[src/rtl/shared_pkg.sv]
// Shared types and constants for the APB request arbiter.
// The state encoding is one-hot and visible on state_o.
package shared_pkg;

  typedef enum logic [2:0] {
    IDLE   = 3'b001,
    SETUP  = 3'b010,
    ACCESS = 3'b100
  } state_t;

  localparam int unsigned DATA_WIDTH      = 32;
  localparam int unsigned ADDR_WIDTH      = 32;
  localparam int unsigned NO_SLAVES       = 4;
  localparam int unsigned MAX_WAIT_PEROPD = 8;
  localparam int unsigned NO_REQUESTERS   = 2;

endpackage

[src/rtl/apb_rr_arbiter.sv]
// Combinational round-robin pick: the search starts one past last_grant
// and wraps, so the most recently served requester has the lowest priority.
module apb_rr_arbiter
  import shared_pkg::*;
#(
  parameter int unsigned NUM_REQ = NO_REQUESTERS,
  parameter int unsigned IDX_W   = (NUM_REQ > 1) ? $clog2(NUM_REQ) : 1
) (
  input  logic [NUM_REQ-1:0] req,
  input  logic [IDX_W-1:0]   last_grant,
  output logic               grant_valid,
  output logic [IDX_W-1:0]   grant_idx
);

  logic [31:0]      w_cand;
  logic [IDX_W-1:0] w_idx;

  always_comb begin
    grant_valid = 1'b0;
    grant_idx   = '0;
    w_cand      = '0;
    w_idx       = '0;
    for (int unsigned i = 1; i <= NUM_REQ; i++) begin
      w_cand = (32'(last_grant) + i) % NUM_REQ;
      w_idx  = w_cand[IDX_W-1:0];
      if (!grant_valid && req[w_idx]) begin
        grant_valid = 1'b1;
        grant_idx   = w_idx;
      end
    end
  end

endmodule

[src/rtl/apb_req_arbiter.sv]
// Multi-requester APB master: round-robin grant, SETUP/ACCESS sequencing,
// wait-state timeout and a registered per-requester completion pulse.
module apb_req_arbiter #(
  parameter int unsigned NUM_REQ    = shared_pkg::NO_REQUESTERS,
  parameter int unsigned DATA_WIDTH = shared_pkg::DATA_WIDTH,
  parameter int unsigned ADDR_WIDTH = shared_pkg::ADDR_WIDTH,
  parameter int unsigned NO_SLAVES  = shared_pkg::NO_SLAVES,
  parameter int unsigned MAX_WAIT   = shared_pkg::MAX_WAIT_PEROPD
) (
  input  logic                          PCLK,
  input  logic                          PRESETn,
  input  logic [NUM_REQ-1:0]            req_i,
  input  logic [NUM_REQ*ADDR_WIDTH-1:0] req_addr_i,
  input  logic [NUM_REQ-1:0]            req_write_i,
  input  logic [NUM_REQ*DATA_WIDTH-1:0] req_wdata_i,
  output logic [NUM_REQ-1:0]            done_o,
  output logic [DATA_WIDTH-1:0]         rsp_rdata_o,
  output logic                          rsp_err_o,
  output logic                          rsp_timeout_o,
  output logic [NO_SLAVES-1:0]          PSEL,
  output logic                          PENABLE,
  output logic [ADDR_WIDTH-1:0]         PADDR,
  output logic                          PWRITE,
  output logic [DATA_WIDTH-1:0]         PWDATA,
  input  logic                          PREADY,
  input  logic [DATA_WIDTH-1:0]         PRDATA,
  input  logic                          PSLVERR,
  output logic [2:0]                    state_o
);
  import shared_pkg::*;

  localparam int unsigned IDX_W  = (NUM_REQ > 1) ? $clog2(NUM_REQ) : 1;
  localparam int unsigned SEL_W  = (NO_SLAVES > 1) ? $clog2(NO_SLAVES) : 1;
  localparam int unsigned WAIT_W = $clog2(MAX_WAIT + 1);

  state_t              r_state;
  logic [IDX_W-1:0]    r_grant;
  logic [IDX_W-1:0]    r_last_grant;
  logic [WAIT_W-1:0]   r_wait;

  logic                  w_grant_valid;
  logic [IDX_W-1:0]      w_grant_idx;
  logic [ADDR_WIDTH-1:0] w_addr;
  logic [DATA_WIDTH-1:0] w_wdata;
  logic                  w_write;
  logic [NO_SLAVES-1:0]  w_psel;
  logic [WAIT_W-1:0]     w_wait_inc;

  apb_rr_arbiter #(
    .NUM_REQ (NUM_REQ),
    .IDX_W   (IDX_W)
  ) u_rr (
    .req         (req_i),
    .last_grant  (r_last_grant),
    .grant_valid (w_grant_valid),
    .grant_idx   (w_grant_idx)
  );

  // Slave select is decoded from the top address bits of the winning request.
  always_comb begin
    w_addr  = req_addr_i[w_grant_idx*ADDR_WIDTH +: ADDR_WIDTH];
    w_wdata = req_wdata_i[w_grant_idx*DATA_WIDTH +: DATA_WIDTH];
    w_write = req_write_i[w_grant_idx];
    w_psel  = '0;
    w_psel[w_addr[ADDR_WIDTH-1 -: SEL_W]] = 1'b1;
  end

  assign w_wait_inc = r_wait + WAIT_W'(1);
  assign state_o    = r_state;

  always_ff @(posedge PCLK) begin
    if (!PRESETn) begin
      r_state       <= IDLE;
      r_grant       <= '0;
      r_last_grant  <= IDX_W'(NUM_REQ - 1);
      r_wait        <= '0;
      done_o        <= '0;
      rsp_rdata_o   <= '0;
      rsp_err_o     <= 1'b0;
      rsp_timeout_o <= 1'b0;
      PSEL          <= '0;
      PENABLE       <= 1'b0;
      PADDR         <= '0;
      PWRITE        <= 1'b0;
      PWDATA        <= '0;
    end else begin
      done_o <= '0;
      unique case (r_state)
        IDLE: begin
          PSEL    <= '0;
          PENABLE <= 1'b0;
          if (w_grant_valid) begin
            r_grant      <= w_grant_idx;
            r_last_grant <= w_grant_idx;
            PADDR        <= w_addr;
            PWRITE       <= w_write;
            PWDATA       <= w_wdata;
            PSEL         <= w_psel;
            r_wait       <= '0;
            r_state      <= SETUP;
          end
        end
        SETUP: begin
          PENABLE <= 1'b1;
          r_state <= ACCESS;
        end
        ACCESS: begin
          if (PREADY) begin
            done_o[r_grant] <= 1'b1;
            rsp_err_o       <= PSLVERR;
            rsp_timeout_o   <= 1'b0;
            if (!PWRITE) rsp_rdata_o <= PRDATA;
            PSEL    <= '0;
            PENABLE <= 1'b0;
            r_state <= IDLE;
          end else if (w_wait_inc == WAIT_W'(MAX_WAIT)) begin
            done_o[r_grant] <= 1'b1;
            rsp_err_o       <= 1'b1;
            rsp_timeout_o   <= 1'b1;
            PSEL    <= '0;
            PENABLE <= 1'b0;
            r_state <= IDLE;
          end else begin
            r_wait <= w_wait_inc;
          end
        end
        default: begin
          PSEL    <= '0;
          PENABLE <= 1'b0;
          r_state <= IDLE;
        end
      endcase
    end
  end

endmodule
[config.mk]
export PLATFORM = ihp-sg13g2
export DESIGN_NAME = apb_req_arbiter
export DESIGN_NICKNAME = d
export VERILOG_FILES = /design/src/rtl/shared_pkg.sv /design/src/rtl/apb_rr_arbiter.sv /design/src/rtl/apb_req_arbiter.sv
export SDC_FILE = /design/constraint.sdc
export NUM_CORES = 1
export LEC_CHECK = 0
export BUFFER_PORTS_ARGS = -buffer_cell sg13g2_buf_2
export CORE_ASPECT_RATIO = 1.5
export CORE_MARGIN = 22
export CORE_UTILIZATION = 40
export CTS_CLUSTER_DIAMETER = 100
export CTS_CLUSTER_SIZE = 7
export DETAILED_ROUTE_END_ITERATION = 7
export PLACE_DENSITY_LB_ADDON = 0.08
export REMOVE_ABC_BUFFERS = 1
export SLEW_MARGIN = 5
export SYNTH_ARGS = -nofsm -noshare
export SYNTH_HDL_FRONTEND = slang
export SYNTH_SLANG_ARGS = --single-unit
[constraint.sdc]
create_clock -name PCLK -period 1.6 [get_ports PCLK]
set_clock_uncertainty 0.1 [all_clocks]
set_input_delay 0.08 -clock PCLK [delete_from_list [all_inputs] [get_ports PCLK]]
set_output_delay 0.08 -clock PCLK [all_outputs]
set_load 0.005 [all_outputs]
## Word level (Yosys, flattened, before mapping)

Index checks and enable logic that the tools add are counted.

- $add $sub $neg: 3
- Multipliers: 0
- Div/mod/pow operators: 0
- Order comparisons: 7
- Eq/ne operators: 8
- Shift operators: 2
- Mux-type cells: 34
- Bitwise logic cells: 2
- Reductions and logical operators: 13

Operators with widths:

| cell | count |
|---|---|
| $shiftx A64 B7 Y32 | 2 |
| $mux W4 | 6 |
| $mux W1 | 17 |
| $pmux W4 S3 | 1 |
| $reduce_and A2 Y1 | 5 |
| $mux W3 | 3 |
| $pmux W3 S3 | 1 |
| $lt A1 B2 Y1 const B | 4 |
| $pmux W4 S2 | 1 |
| $add A4 B1 Y4 const B | 1 |
| $eq A4 B4 Y1 const B | 1 |
| $mux W2 | 2 |
| $ne A2 B2 Y1 const B | 2 |
| $reduce_and A4 Y1 | 1 |
| $reduce_bool A2 Y1 | 2 |
| $eq A3 B1 Y1 const B | 1 |
| $eq A3 B2 Y1 const B | 1 |
| $eq A3 B3 Y1 const B | 1 |
| $logic_and A1 B1 Y1 | 3 |
| $lt A2 B3 Y1 const B | 1 |
| $ne A3 B3 Y1 const B | 1 |
| $reduce_and A3 Y1 | 1 |
| $add A1 B1 Y1 const B | 2 |
| $demux W1 S2 | 1 |
| 7 further kinds | 8 |

- Register bits after elaboration: 115
- Latch bits: 0
- RAM bits: 0
- Memory bits (read-only): 0
- Bits of input ports: 168
- Output and inout port bits: 109
- Word-level logic and storage cells: 82
- Memories: 0

## Logic depth before layout (Yosys ltp)

Gate-level depths: netlist of the first run.

- Word-level depth: 14
- Gate-level depth with buffers: 8
- Gate-level depth less buffers: 5

## By module

A second synthesis of the first run with hierarchy kept.

- Cell total of the unflattened synthesis: 591
- Area, all modules: 10,977.1 um^2

Modules (own cells, without submodules):

| module | instances | cells each | area an instance (um^2) | seq. area each (um^2) |
|---|---|---|---|---|
| apb_req_arbiter | 1 | 588 | 10,953.5 | 5,633.7 |
| apb_rr_arbiter | 1 | 3 | 23.6 | 0.0 |

## Least setup slack after synthesis of the first run

OpenSTA, ideal clock, no wires.

- Path type: reg-to-reg
- Start point: register r_state[0] (netlist: state_o[0])
- End point: register PADDR[10]
- Setup time: 0.128 ns
- Data arrival time: 0.908 ns
- Data required time: 1.372 ns
- Slack: 0.464 ns
- Stages on the path, launching flop included: 9
- Path buffers: 3
- Period minus slack after synthesis: 1.136 ns
- Cells stage by stage: dfrbpq_1 > inv_4 > nor3_2 > nor2b_2 > buf_8 > buf_16 > buf_16 > nor2_1 > nor3_2

- Cells in the longest elaborated chain, start to end: 2

Ends and longest elaborated chain:

| item | line | source |
|---|---|---|
| start, declared | apb_req_arbiter.sv:36 | `state_t r_state;` |
| start signal, assigned | apb_req_arbiter.sv:73 | `r_state <= IDLE;` |
| start signal, assigned | apb_req_arbiter.sv:100 | `r_state <= SETUP;` |
| start signal, assigned | apb_req_arbiter.sv:105 | `r_state <= ACCESS;` |
| $eq A3 B1 Y1 | apb_req_arbiter.sv:88 | `unique case (r_state)` |
| $reduce_and A2 Y1 (no source line) | -- |  |
| end signal, assigned | apb_req_arbiter.sv:95 | `PADDR <= w_addr;` |
| end, declared | apb_req_arbiter.sv:22 | `output logic [ADDR_WIDTH-1:0] PADDR,` |

No other way between the ends.
A chain may end at the register's enable or synchronous reset.

## Worst setup path after layout of the first run

- Start point: input req_i[0]
- End point: register PWDATA[18]

- Cells in the longest elaborated chain, start to end: 7
- Elaborated cells on any way between the ends: 12
- Those cells by class: 1 x shift; 8 x mux; 3 x reduce/logical

Ends and longest elaborated chain:

| item | line | source |
|---|---|---|
| start, declared | apb_req_arbiter.sv:12 | `input logic [NUM_REQ-1:0] req_i,` |
| $mux W1 (implied by the code) (2 in series) | apb_rr_arbiter.sv:26 | `if (!grant_valid && req[w_idx]) begin` |
| $mux W1 | apb_rr_arbiter.sv:26 |  |
| $logic_not A1 Y1 | apb_rr_arbiter.sv:26 |  |
| $logic_and A1 B1 Y1 | apb_rr_arbiter.sv:26 |  |
| $mux W1 | apb_rr_arbiter.sv:26 |  |
| $shiftx A64 B7 Y32 or $reduce_and A2 Y1 (tied branches) | -- |  |
| end signal, assigned | apb_req_arbiter.sv:97 | `PWDATA <= w_wdata;` |
| end, declared | apb_req_arbiter.sv:24 | `output logic [DATA_WIDTH-1:0] PWDATA,` |

Parallel ways exist; a longest one is shown, timed or not. The select of a mux whose other input is x is not followed.

==> flow_summary.yaml, run 1 <==
logic_synthesis:
  synthTopCellsByCount: "nor2_1, dfrbpq_1, mux2_1"
  yosysSeqAreaShare_pct: 52.41
  syn_inst: 592
  ys_types: 32
  synth_top_cell_area_share_pct: 52.41
  yosysTopAreaCell: "dfrbpq_1"
  synth-seq-cells: 115
  synthTopCellsByArea: "dfrbpq_1, mux2_1, nor2_1"
  synth_area_per_cell_sq_um: 18.16
  synthFlopType: "dfrbpq_1"
  yosysMostFrequentCell: "nor2_1"
  syn_area_sq_um: 10750
  yosys_warnings: 1
status:
  status: "finished, violations left"
  violations: "max-fanout violations"
clock_network:
  htree_levels: 5
  numCtsBuffers: 49
  root_buffer: "buf_8"
  cts_tree: "built"
  clkTransAtPathRegs_ns: 0.02
  numClockSinks: 115
  clkLatencyLatePin_ns: 0.36
  cts_max_path_buffers: 3
pwr:
  p_total_mw: 9.861
  power.density_nw_per_um2: 531.9
  leakage_nw: 665.1
  ir_drop_v: 0.005582
sta:
  slew_violations: 0
  fmax_ghz: 0.6515
  period_minus_slack_ns: 1.535
  final.period_utilization_pct: 95.93
  worst_hold_slack_ns: 0.1636
  timing.final.hold_violations: 0
  worst-slew-pin-transition_ns: 0.3202
  drv_fanout: 1
  setup_viol: 0
  finalSetupTns_ns: 0
  maxSlewHeadroom_pct: 87.23
  rsz0062_at_grt: "false"
setup_path:
  critical-path-top-delay-family: "buffers and inverters"
  worstPathRequired_ns: 1.74
  arrival_ns: 1.67
  crit_type: "in2reg"
  start_kind: "input port"
  critPathSlowestCell: "dlygate4sd3_1"
  slowest_delay_ns: 0.37
  cp_max_fo: 8
  critical_path_buf_inv_count: 6
  cp-end-kind: "flip-flop"
  path_cells: "dlygate4sd3_1 > buf_2 > a21oi_2 > buf_8 > buf_4 > buf_2 > mux2_1 > nor2_1 > dlygate4sd3_1 > nor3_1"
floorplan:
  fp.dieW_um: 177.8
  start_util_pct: 40.98
  die_h_um: 244.8
  ioPinCount: 277
  tapCellCount: 0
  die_area_sq_um: 43530
  fp-row-count: 52
  coreArea_sq_um: 26230
routing:
  routedWlPerCell_um: 26.23
  drt_iter0_drc: 359
  vias_per_cell: 5.042
  via_count: 6293
  drtPass1Iterations: 4
  ant_nets: 0
  wl_mm: 32.73
  drc: 0
worst_hold_path:
  hold_class: "in2reg"
global_routing:
  grt_max_degree: 17
  antenna_found_initial: 0
  grt_pass1_vias: 6736
  grt_pass1_wl_mm: 48.34
  grtUsageTotal_pct: 9.978
  grt_overflow_total: 0
finish:
  layoutNonFillerInstCount: 1248
  drive_above_1_share_pct: 32.61
  syn_to_final_growth_pct: 72.47
  final_util_pct: 70.68
  antenna_cells: 0
  nFillCells: 1144
  nNetsFinal: 1405
flow_run:
  drv_cap: 0
placed_design:
  dp_cells: 1013
  dpl.hpwl_mm: 23.65
  gp_congestion: 0.6100
  port_buffers: 276
==> area by class of cell <==
cell class                      instances  area, sq um  share of cell area [%]
Timing Repair Buffer                  528         6038                   32.57
Sequential cell                       115         5634                   30.39
Multi-Input combinational cell        420         4407                   23.77
Clock buffer                           49         1504                   8.114
Tie cell                              115        834.6                   4.502
Clock inverter                         13        70.76                  0.3817
Inverter                                8        48.99                  0.2643
==> final timing paths <==
path | slack [ns] | startpoint | cells after the start | endpoint
setup / recovery | 0.07 | req_i[0] | 10 | PWDATA[18]$_SDFFE_PN0P_
hold / removal | 0.16 | PRDATA[26] | 4 | rsp_rdata_o[26]$_SDFFE_PN0P_
hold reg to reg | 0.17 | r_grant$_SDFFE_PN0P_ | 1 | done_o[0]$_SDFF_PN0_
setup reg to reg | 0.07 | r_last_grant$_SDFFE_PN1P_ | 8 | PWDATA[18]$_SDFFE_PN0P_
==> power breakdown <==
group	total, mW	switching (mW)	internal (mW)
Sequential	4.29	0.0891	4.20
Clock	4.17	1.19	2.98
Combinational	1.40	0.606	0.792
==> per-layer routing <==
metal / global-route usage [%] / share of wire, % / routed length [um] / up-vias
Metal5: 0 / 0.043 / 14 / -
Metal4: 0.5262 / 2.7 / 878 / 4
Metal3: 15.70 / 45 / 14760 / 149
Metal2: 24.79 / 52 / 17080 / 2851
Metal1: - / - / - / 3289
==> worst min-delay path, cell delays in order <==
cell	delay (ns)
dlygate4sd3_1	0.36
buf_2	0.08
nand2_2	0.03
a21oi_1	0.04
==> metrics by stage <==
| step | area [sq um] | worst slack (ns) |
|---|---|---|
| 4_1_cts | 18510 | 0.01721 |
| 3_3_place_gp | 14100 | 0.2753 |
| 5_1_grt | 18540 | 0.01387 |
| 2_1_floorplan | 10910 | -1.475 |
| 6_report | 18540 | 0.06518 |
| 3_5_place_dp | 14110 | 0.2058 |
==> cell families after synthesis <==
family	count (synthesis)	synth area share, %
multiplexers	66	11.14
buffers and inverters	56	6.617
flip-flops	115	52.41
XOR/XNOR	1	0.1350
AO/OA/AOI/OAI	85	7.241
AND/OR/NAND/NOR	268	22.38
other	1	0.06752
==> state kept, by name (all words and copies together), names as in the netlist <==
name           cells
PSEL               4
rsp_timeout_o      1
r_wait             4
rsp_err_o          1
done_o             2
PENABLE            1
PWDATA            32
PWRITE             1
r_last_grant       1
state_o            3
PADDR             32
rsp_rdata_o       32
r_grant            1
==> repair_timing <==
action | in CTS | in global routing
endpoints found under the hold margin | 111 | 0
gates resized for setup | 0 | 7
setup buffers | 0 | 0
hold buffers | 173 | 0
setup endpoints to repair | 0 | 21
==> layout by cell type, fill, tap and decap left out, types with 2 or more instances in the layout <==
master	instances
a21oi_1	39
a22oi_1	2
and2_1	5
buf_1	54
buf_16	16
buf_2	291
buf_4	6
buf_8	37
dfrbpq_1	115
dlygate4sd3_1	173
inv_1	20
mux2_1	66
nand2_1	6
nand2_2	30
nand2b_1	3
nand3_1	7
nand3b_1	2
nor2_1	138
nor2b_1	2
nor2b_2	2
nor3_1	45
nor3_2	21
o21ai_1	42
tiehi	115
Note: power is estimated with default switching activity, not from simulation.
==> run 2, diff against run 1 <==
==> constraint.sdc (replaced) <==
create_clock -name PCLK -period 1.85 [get_ports PCLK]
set_clock_uncertainty 0.1 [all_clocks]
set_input_delay 0.0925 -clock PCLK [delete_from_list [all_inputs] [get_ports PCLK]]
set_output_delay 0.0925 -clock PCLK [all_outputs]
set_load 0.005 [all_outputs]
==> flow_summary.yaml, run 2 (synthesis results as in run 1) <==
sta:
  fmax_ghz: 0.5684
  finalSetupTns_ns: 0
  worst-slew-pin-transition_ns: 0.3456
  period_minus_slack_ns: 1.759
  maxSlewHeadroom_pct: 86.22
  slew_violations: 0
  drv_fanout: 1
  setup_viol: 0
  timing.final.hold_violations: 0
  worst_hold_slack_ns: 0.06745
  rsz0062_at_grt: "false"
  final.period_utilization_pct: 95.10
routing:
  wl_metal3_mm: 14.22
  drtPass1Iterations: 4
  metal4_wirelength_um: 763
  metal2_length_mm: 17.04
  wl_mm: 32.02
  drc: 0
  via_count: 6181
  vias_per_cell: 4.981
  ant_nets: 0
  drt_iter0_drc: 292
  routedWlPerCell_um: 25.80
pwr:
  seq_power_share_pct: 43.6
  power.density_nw_per_um2: 462.1
  clkPwrFrac_pct: 42.0
  ir_drop_v: 0.006670
  leakage_nw: 676.2
  p_switching_mw: 1.592
  power_frac_comb_pct: 14.4
  p_int_mw: 6.915
  switching_share_pct: 18.72
placed_design:
  dp_cells: 1007
  port_buffers: 276
  gp_congestion: 0.6106
  dpl.hpwl_mm: 23.53
finish:
  regArea_sq_um: 5634
  drive_above_1_share_pct: 31.67
  nNetsFinal: 1398
  layout_common_cells: "buf_2, dlygate4sd3_1, nor2_1"
  reg_top3: "PADDR x32, PWDATA x32, rsp_rdata_o x32"
  final_common_cell: "buf_2"
  antenna_cells: 0
  layoutNonFillerInstCount: 1241
  syn_to_final_growth_pct: 71.29
  nFillCells: 1144
  multi_input_area_sq_um: 4396
clock_network:
  htree_levels: 5
  numClockSinks: 115
  cts_setup_buffers: 0
  cts_max_path_buffers: 3
  numCtsBuffers: 49
  clkTransAtPathRegs_ns: 0.02
  clkLatencyLatePin_ns: 0.36
  root_buffer: "buf_8"
  cts_tree: "built"
floorplan:
  ioPinCount: 277
  fp-row-count: 52
  start_util_pct: 40.98
  coreArea_sq_um: 26230
  die_area_sq_um: 43530
  tapCellCount: 0
  fp.dieW_um: 177.8
  die_h_um: 244.8
setup_path:
  cp_max_fo: 8
  worstPathRequired_ns: 1.99
  critical_path.startpoint: "req_i[1]"
  crit_type: "in2reg"
  rr_startpoint: "r_last_grant$_SDFFE_PN1P_"
  cp-end-kind: "flip-flop"
  arrival_ns: 1.90
  start_kind: "input port"
global_routing:
  grt_pass1_vias: 6604
  antenna_found_initial: 0
  grt_pass1_wl_mm: 47.46
  grtUsageTotal_pct: 9.833
  grt_overflow_total: 0
  grt_max_degree: 17
worst_hold_path:
  hold_start: "req_i[0]"
  hold_class: "in2reg"
flow_run:
  drv_cap: 0
status:
  violations: "max-fanout violations"
  status: "finished, violations left"
-- run 2: changes by cell type in the layout (fill, tap and decap cells not counted), sizes merged --
cell	change
buf	-6
dlygate4sd3	-1
-- run 2: cell type report --
cell class | instances | share of cell area [%]
timing repair buffer | 521 | 32.17
sequential | 115 | 30.60
multi-input combinational | 420 | 23.88
clock buffer | 49 | 8.170
tie | 115 | 4.533
clock inverter | 13 | 0.3844
inverter | 8 | 0.2661
-- run 2: metrics by stage --
stage | utilization, % | total power [mW] | area [sq um] | worst slack (ns)
global placement | 53.47 | 4.656 | 14030 | 0.3283
global route | 70.19 | 8.820 | 18410 | 0.03245
detailed placement | 53.47 | 4.673 | 14030 | 0.3070
finish | 70.19 | 8.508 | 18410 | 0.09058
floorplan | - | 4.237 | 10910 | -1.225
CTS | 70.19 | 8.538 | 18410 | 0.09132
-- run 2: worst max-delay path: stages --
cell,delay (ns)
dlygate4sd3_1,0.36
buf_2,0.09
inv_1,0.03
a21oi_1,0.11
buf_8,0.12
buf_2,0.15
buf_1,0.23
mux2_1,0.22
dlygate4sd3_1,0.39
nor2_1,0.07
nor3_1,0.04
-- run 2: worst paths after layout --
path                             endpoint  depth (start not counted)  slack, ns
hold reg to reg      done_o[0]$_SDFF_PN0_                          1       0.18
hold / removal    PWDATA[31]$_SDFFE_PN0P_                          5       0.07
setup / recovery  PWDATA[20]$_SDFFE_PN0P_                         11       0.09
setup reg to reg  PWDATA[20]$_SDFFE_PN0P_                          8       0.11
-- run 2: power by group through the flow --
stage                     registers, mW  clock network [mW]  logic, mW
final                              3.71                3.57       1.23
after global routing               3.73                3.75       1.34
after CTS                          3.72                3.61       1.21
after detailed placement           3.74                   0      0.934
after global placement             3.73                   0      0.924
after floorplan                    3.73                   0      0.506
-- run 2: repair_timing --
action                     CTS  global route
resized for setup            0             1
hold endpoints to repair   111             0
setup endpoints to repair    0             1
hold buffers               172             0
-- run 2: per-layer routing --
metal	vias up	part of all wire [%]	global-route usage (%)
Metal5	-	0	0
Metal4	0	2.4	0.1789
Metal3	114	44	15.36
Metal2	2798	53	24.92
Metal1	3269	-	-
==> run 3, diff against run 2 <==
--- a/config.mk
+++ b/config.mk
@@ -6,6 +6,8 @@
 export NUM_CORES = 1
 export LEC_CHECK = 0
 export BUFFER_PORTS_ARGS = -buffer_cell sg13g2_buf_2
+export CELL_PAD_IN_SITES_DETAIL_PLACEMENT = 0
+export CELL_PAD_IN_SITES_GLOBAL_PLACEMENT = 1
 export CORE_ASPECT_RATIO = 1.5
 export CORE_MARGIN = 22
 export CORE_UTILIZATION = 40
@@ -17,4 +19,5 @@
 export SLEW_MARGIN = 5
 export SYNTH_ARGS = -nofsm -noshare
 export SYNTH_HDL_FRONTEND = slang
+export SYNTH_HIERARCHICAL = 1
 export SYNTH_SLANG_ARGS = --single-unit
==> flow_summary.yaml, run 3 <==
sta:
  finalSetupTns_ns: 0
  worst-slew-pin-transition_ns: 0.3257
  period_minus_slack_ns: 1.676
  rsz0062_at_grt: "false"
  setup_viol: 0
  maxSlewHeadroom_pct: 87.01
  final.period_utilization_pct: 90.60
  worst_hold_slack_ns: 0.03408
  timing.final.hold_violations: 0
  fmax_ghz: 0.5966
  drv_fanout: 1
  slew_violations: 0
floorplan:
  start_util_pct: 40.62
  fp.dieW_um: 179.3
  tapCellCount: 0
  die_h_um: 246.9
  fp-row-count: 53
  coreArea_sq_um: 27020
  die_area_sq_um: 44260
  ioPinCount: 277
pwr:
  ir_drop_v: 0.01206
  p_total_mw: 8.511
  switching_share_pct: 18.82
  p_int_mw: 6.909
  power_frac_comb_pct: 14.1
  leakage_nw: 715.7
  seq_power_share_pct: 43.9
  p_switching_mw: 1.601
  clkPwrFrac_pct: 42.0
  power.density_nw_per_um2: 465.8
setup_path:
  critPathSlowestCell: "dlygate4sd3_1"
  crit_type: "reg2reg"
  cp-end-kind: "flip-flop"
  cp-endpoint: "PWDATA[3]$_SDFFE_PN0P_"
  reg2reg_depth: 7
  arrival_ns: 1.82
  cp_max_fo: 8
  reg2reg_slack_ns: 0.17
  path_cells: "a21oi_2 > buf_2 > buf_1 > mux2_1 > dlygate4sd3_1 > nor2_1 > nor3_1"
  start_kind: "flip-flop"
  crit_cells: 7
  critical_path.startpoint: "r_last_grant$_SDFFE_PN1P_"
  critical_path_buf_inv_count: 3
  timing.rr.end: "PWDATA[3]$_SDFFE_PN0P_"
  slowest_delay_ns: 0.38
  critical-path-top-delay-family: "buffers and inverters"
  rr_startpoint: "r_last_grant$_SDFFE_PN1P_"
  worstPathRequired_ns: 1.99
flow_run:
  drv_cap: 0
routing:
  via_count: 5905
  drtPass1Iterations: 4
  drt_iter0_drc: 273
  vias_per_cell: 4.793
  ant_nets: 0
  routedWlPerCell_um: 25.55
  drc: 0
  wl_mm: 31.48
logic_synthesis:
  yosysTopAreaCell: "dfrbpq_1"
  yosysMostFrequentCell: "nor2_1"
  synthTopCellsByCount: "nor2_1, dfrbpq_1, nor3_1"
  synth_top_cell_area_share_pct: 51.32
  synthFlopType: "dfrbpq_1"
  synthTopCellsByArea: "dfrbpq_1, mux2_1, nor2_1"
  synth_xor_area_share_pct: 0.1322
  synth_area_per_cell_sq_um: 18.57
  yosys.area_share.simple_pct: 23.50
  syn_inst: 591
  synth_compound_area_share_pct: 6.182
  synth-seq-cells: 115
  syn_area_sq_um: 10980
  yosysSeqAreaShare_pct: 51.32
  yosys_warnings: 4
  ys_types: 34
  synth_comb_area_leader: "simple AND/OR/NAND/NOR gates"
  synth_mux_area_share_pct: 10.58
placed_design:
  dpl.hpwl_mm: 23.31
  gp_congestion: 0.5821
  port_buffers: 276
  placed_area_sq_um: 13970
finish:
  syn_to_final_growth_pct: 66.46
  antenna_cells: 0
  nNetsFinal: 1389
  final_area_sq_um: 18270
  layout_common_cells: "buf_2, dlygate4sd3_1, nor2_1"
  final_common_cell: "buf_2"
  reg_top3: "PADDR x32, PWDATA x32, rsp_rdata_o x32"
  drive_above_1_share_pct: 32.39
global_routing:
  grt_pass1_vias: 6495
  grt_pass1_wl_mm: 47.08
  antenna_found_initial: 0
  grtUsageTotal_pct: 9.603
  grt_max_degree: 17
  grt_overflow_total: 0
clock_network:
  clkLatencyLatePin_ns: 0.36
  cts_max_path_buffers: 3
  cts_tree: "built"
  root_buffer: "buf_8"
  numClockSinks: 115
  htree_levels: 5
  clkTransAtPathRegs_ns: 0.02
  numCtsBuffers: 49
worst_hold_path:
  hold_class: "in2reg"
  holdPathStages: 5
status:
  violations: "max-fanout violations"
  status: "finished, violations left"
## run 3: changes by cell type after synthesis, moves of 4 or more
cell      delta
nand2b_1    +29
nor2_1       -4
buf_1        -5
nor3_1      +21
buf_8        +4
nor3_2      -20
buf_2       -13
a21oi_2     +29
o21ai_1     -35
a21oi_1     -26
buf_4        +7
## run 3: through the flow
stage / utilization, % / setup WS [ns] / instances
finish: 67.62 / 0.1738 / 1232
CTS: 67.60 / 0.01203 / 1232
global placement: 51.68 / 0.2713 / 1003
floorplan: - / -1.281 / 661
global route: 67.62 / 0.03206 / 1232
detailed placement: 51.68 / 0.2768 / 1003
## run 3: logic make-up (layout without fill, tap and decap cells)
| family | after synthesis | count (layout) |
|---|---|---|
| buffers and inverters | 55 | 582 |
| and+or+nand+nor | 300 | 300 |
| DFF | 115 | 115 |
| other | 1 | 115 |
| muxes | 64 | 64 |
| xor gates and xnor gates | 1 | 1 |
| AOI/OAI and AO/OA | 55 | 55 |
## run 3: routing by layer
| layer | track usage [%] | share of wire (%) | wire (um) |
|---|---|---|---|
| Metal2 | 25.50 | 57 | 17800 |
| Metal3 | 14.05 | 41 | 12970 |
| Metal4 | 0.02017 | 2.3 | 718 |
| Metal5 | 0 | 0 | 0 |
## run 3: worst min-delay path by stage
stage | startpoint | end | slack, ns
2_1_floorplan | PRESETn | r_wait[2]$_SDFFE_PN0P_ | 0.08
4_1_cts | req_addr_i[63] | PADDR[31]$_SDFFE_PN0P_ | 0.01
3_5_place_dp | r_grant$_SDFFE_PN0P_ | done_o[0]$_SDFF_PN0_ | 0.14
6_report | req_addr_i[63] | PADDR[31]$_SDFFE_PN0P_ | 0.03
5_1_grt | req_addr_i[63] | PADDR[31]$_SDFFE_PN0P_ | 0.03
3_3_place_gp | r_grant$_SDFFE_PN0P_ | done_o[0]$_SDFF_PN0_ | 0.14
## run 3: tightest hold or removal path, stage by stage
cell and delay (ns):
buf_2 0.06, and2_1 0.09, a21o_1 0.11, nor2_1 0.07, nor3_1 0.04
## run 3: power by group through the flow
stage	clock [mW]	combinational [mW]	sequential, mW
floorplan	0	0.518	3.75
CTS	3.62	1.19	3.73
detailed placement	0	0.933	3.76
global route	3.76	1.32	3.75
global placement	0	0.916	3.75
finish	3.58	1.20	3.73
## run 3: final cells by class
cell class	count	area [sq um]
multi-input cells	420	4440
flip-flops and latches	115	5634
repair buffers	509	5728
clock buffers	49	1504
fillers	1282	8749
clock inverters	13	70.76
tie cells	115	834.6
inverters	11	61.69
## run 3: timing repair
action,CTS,global route
hold buffers,167,0
endpoints found under the hold margin,110,0
endpoints found under the setup margin,0,28
resized for setup,0,1
setup buffers,0,0
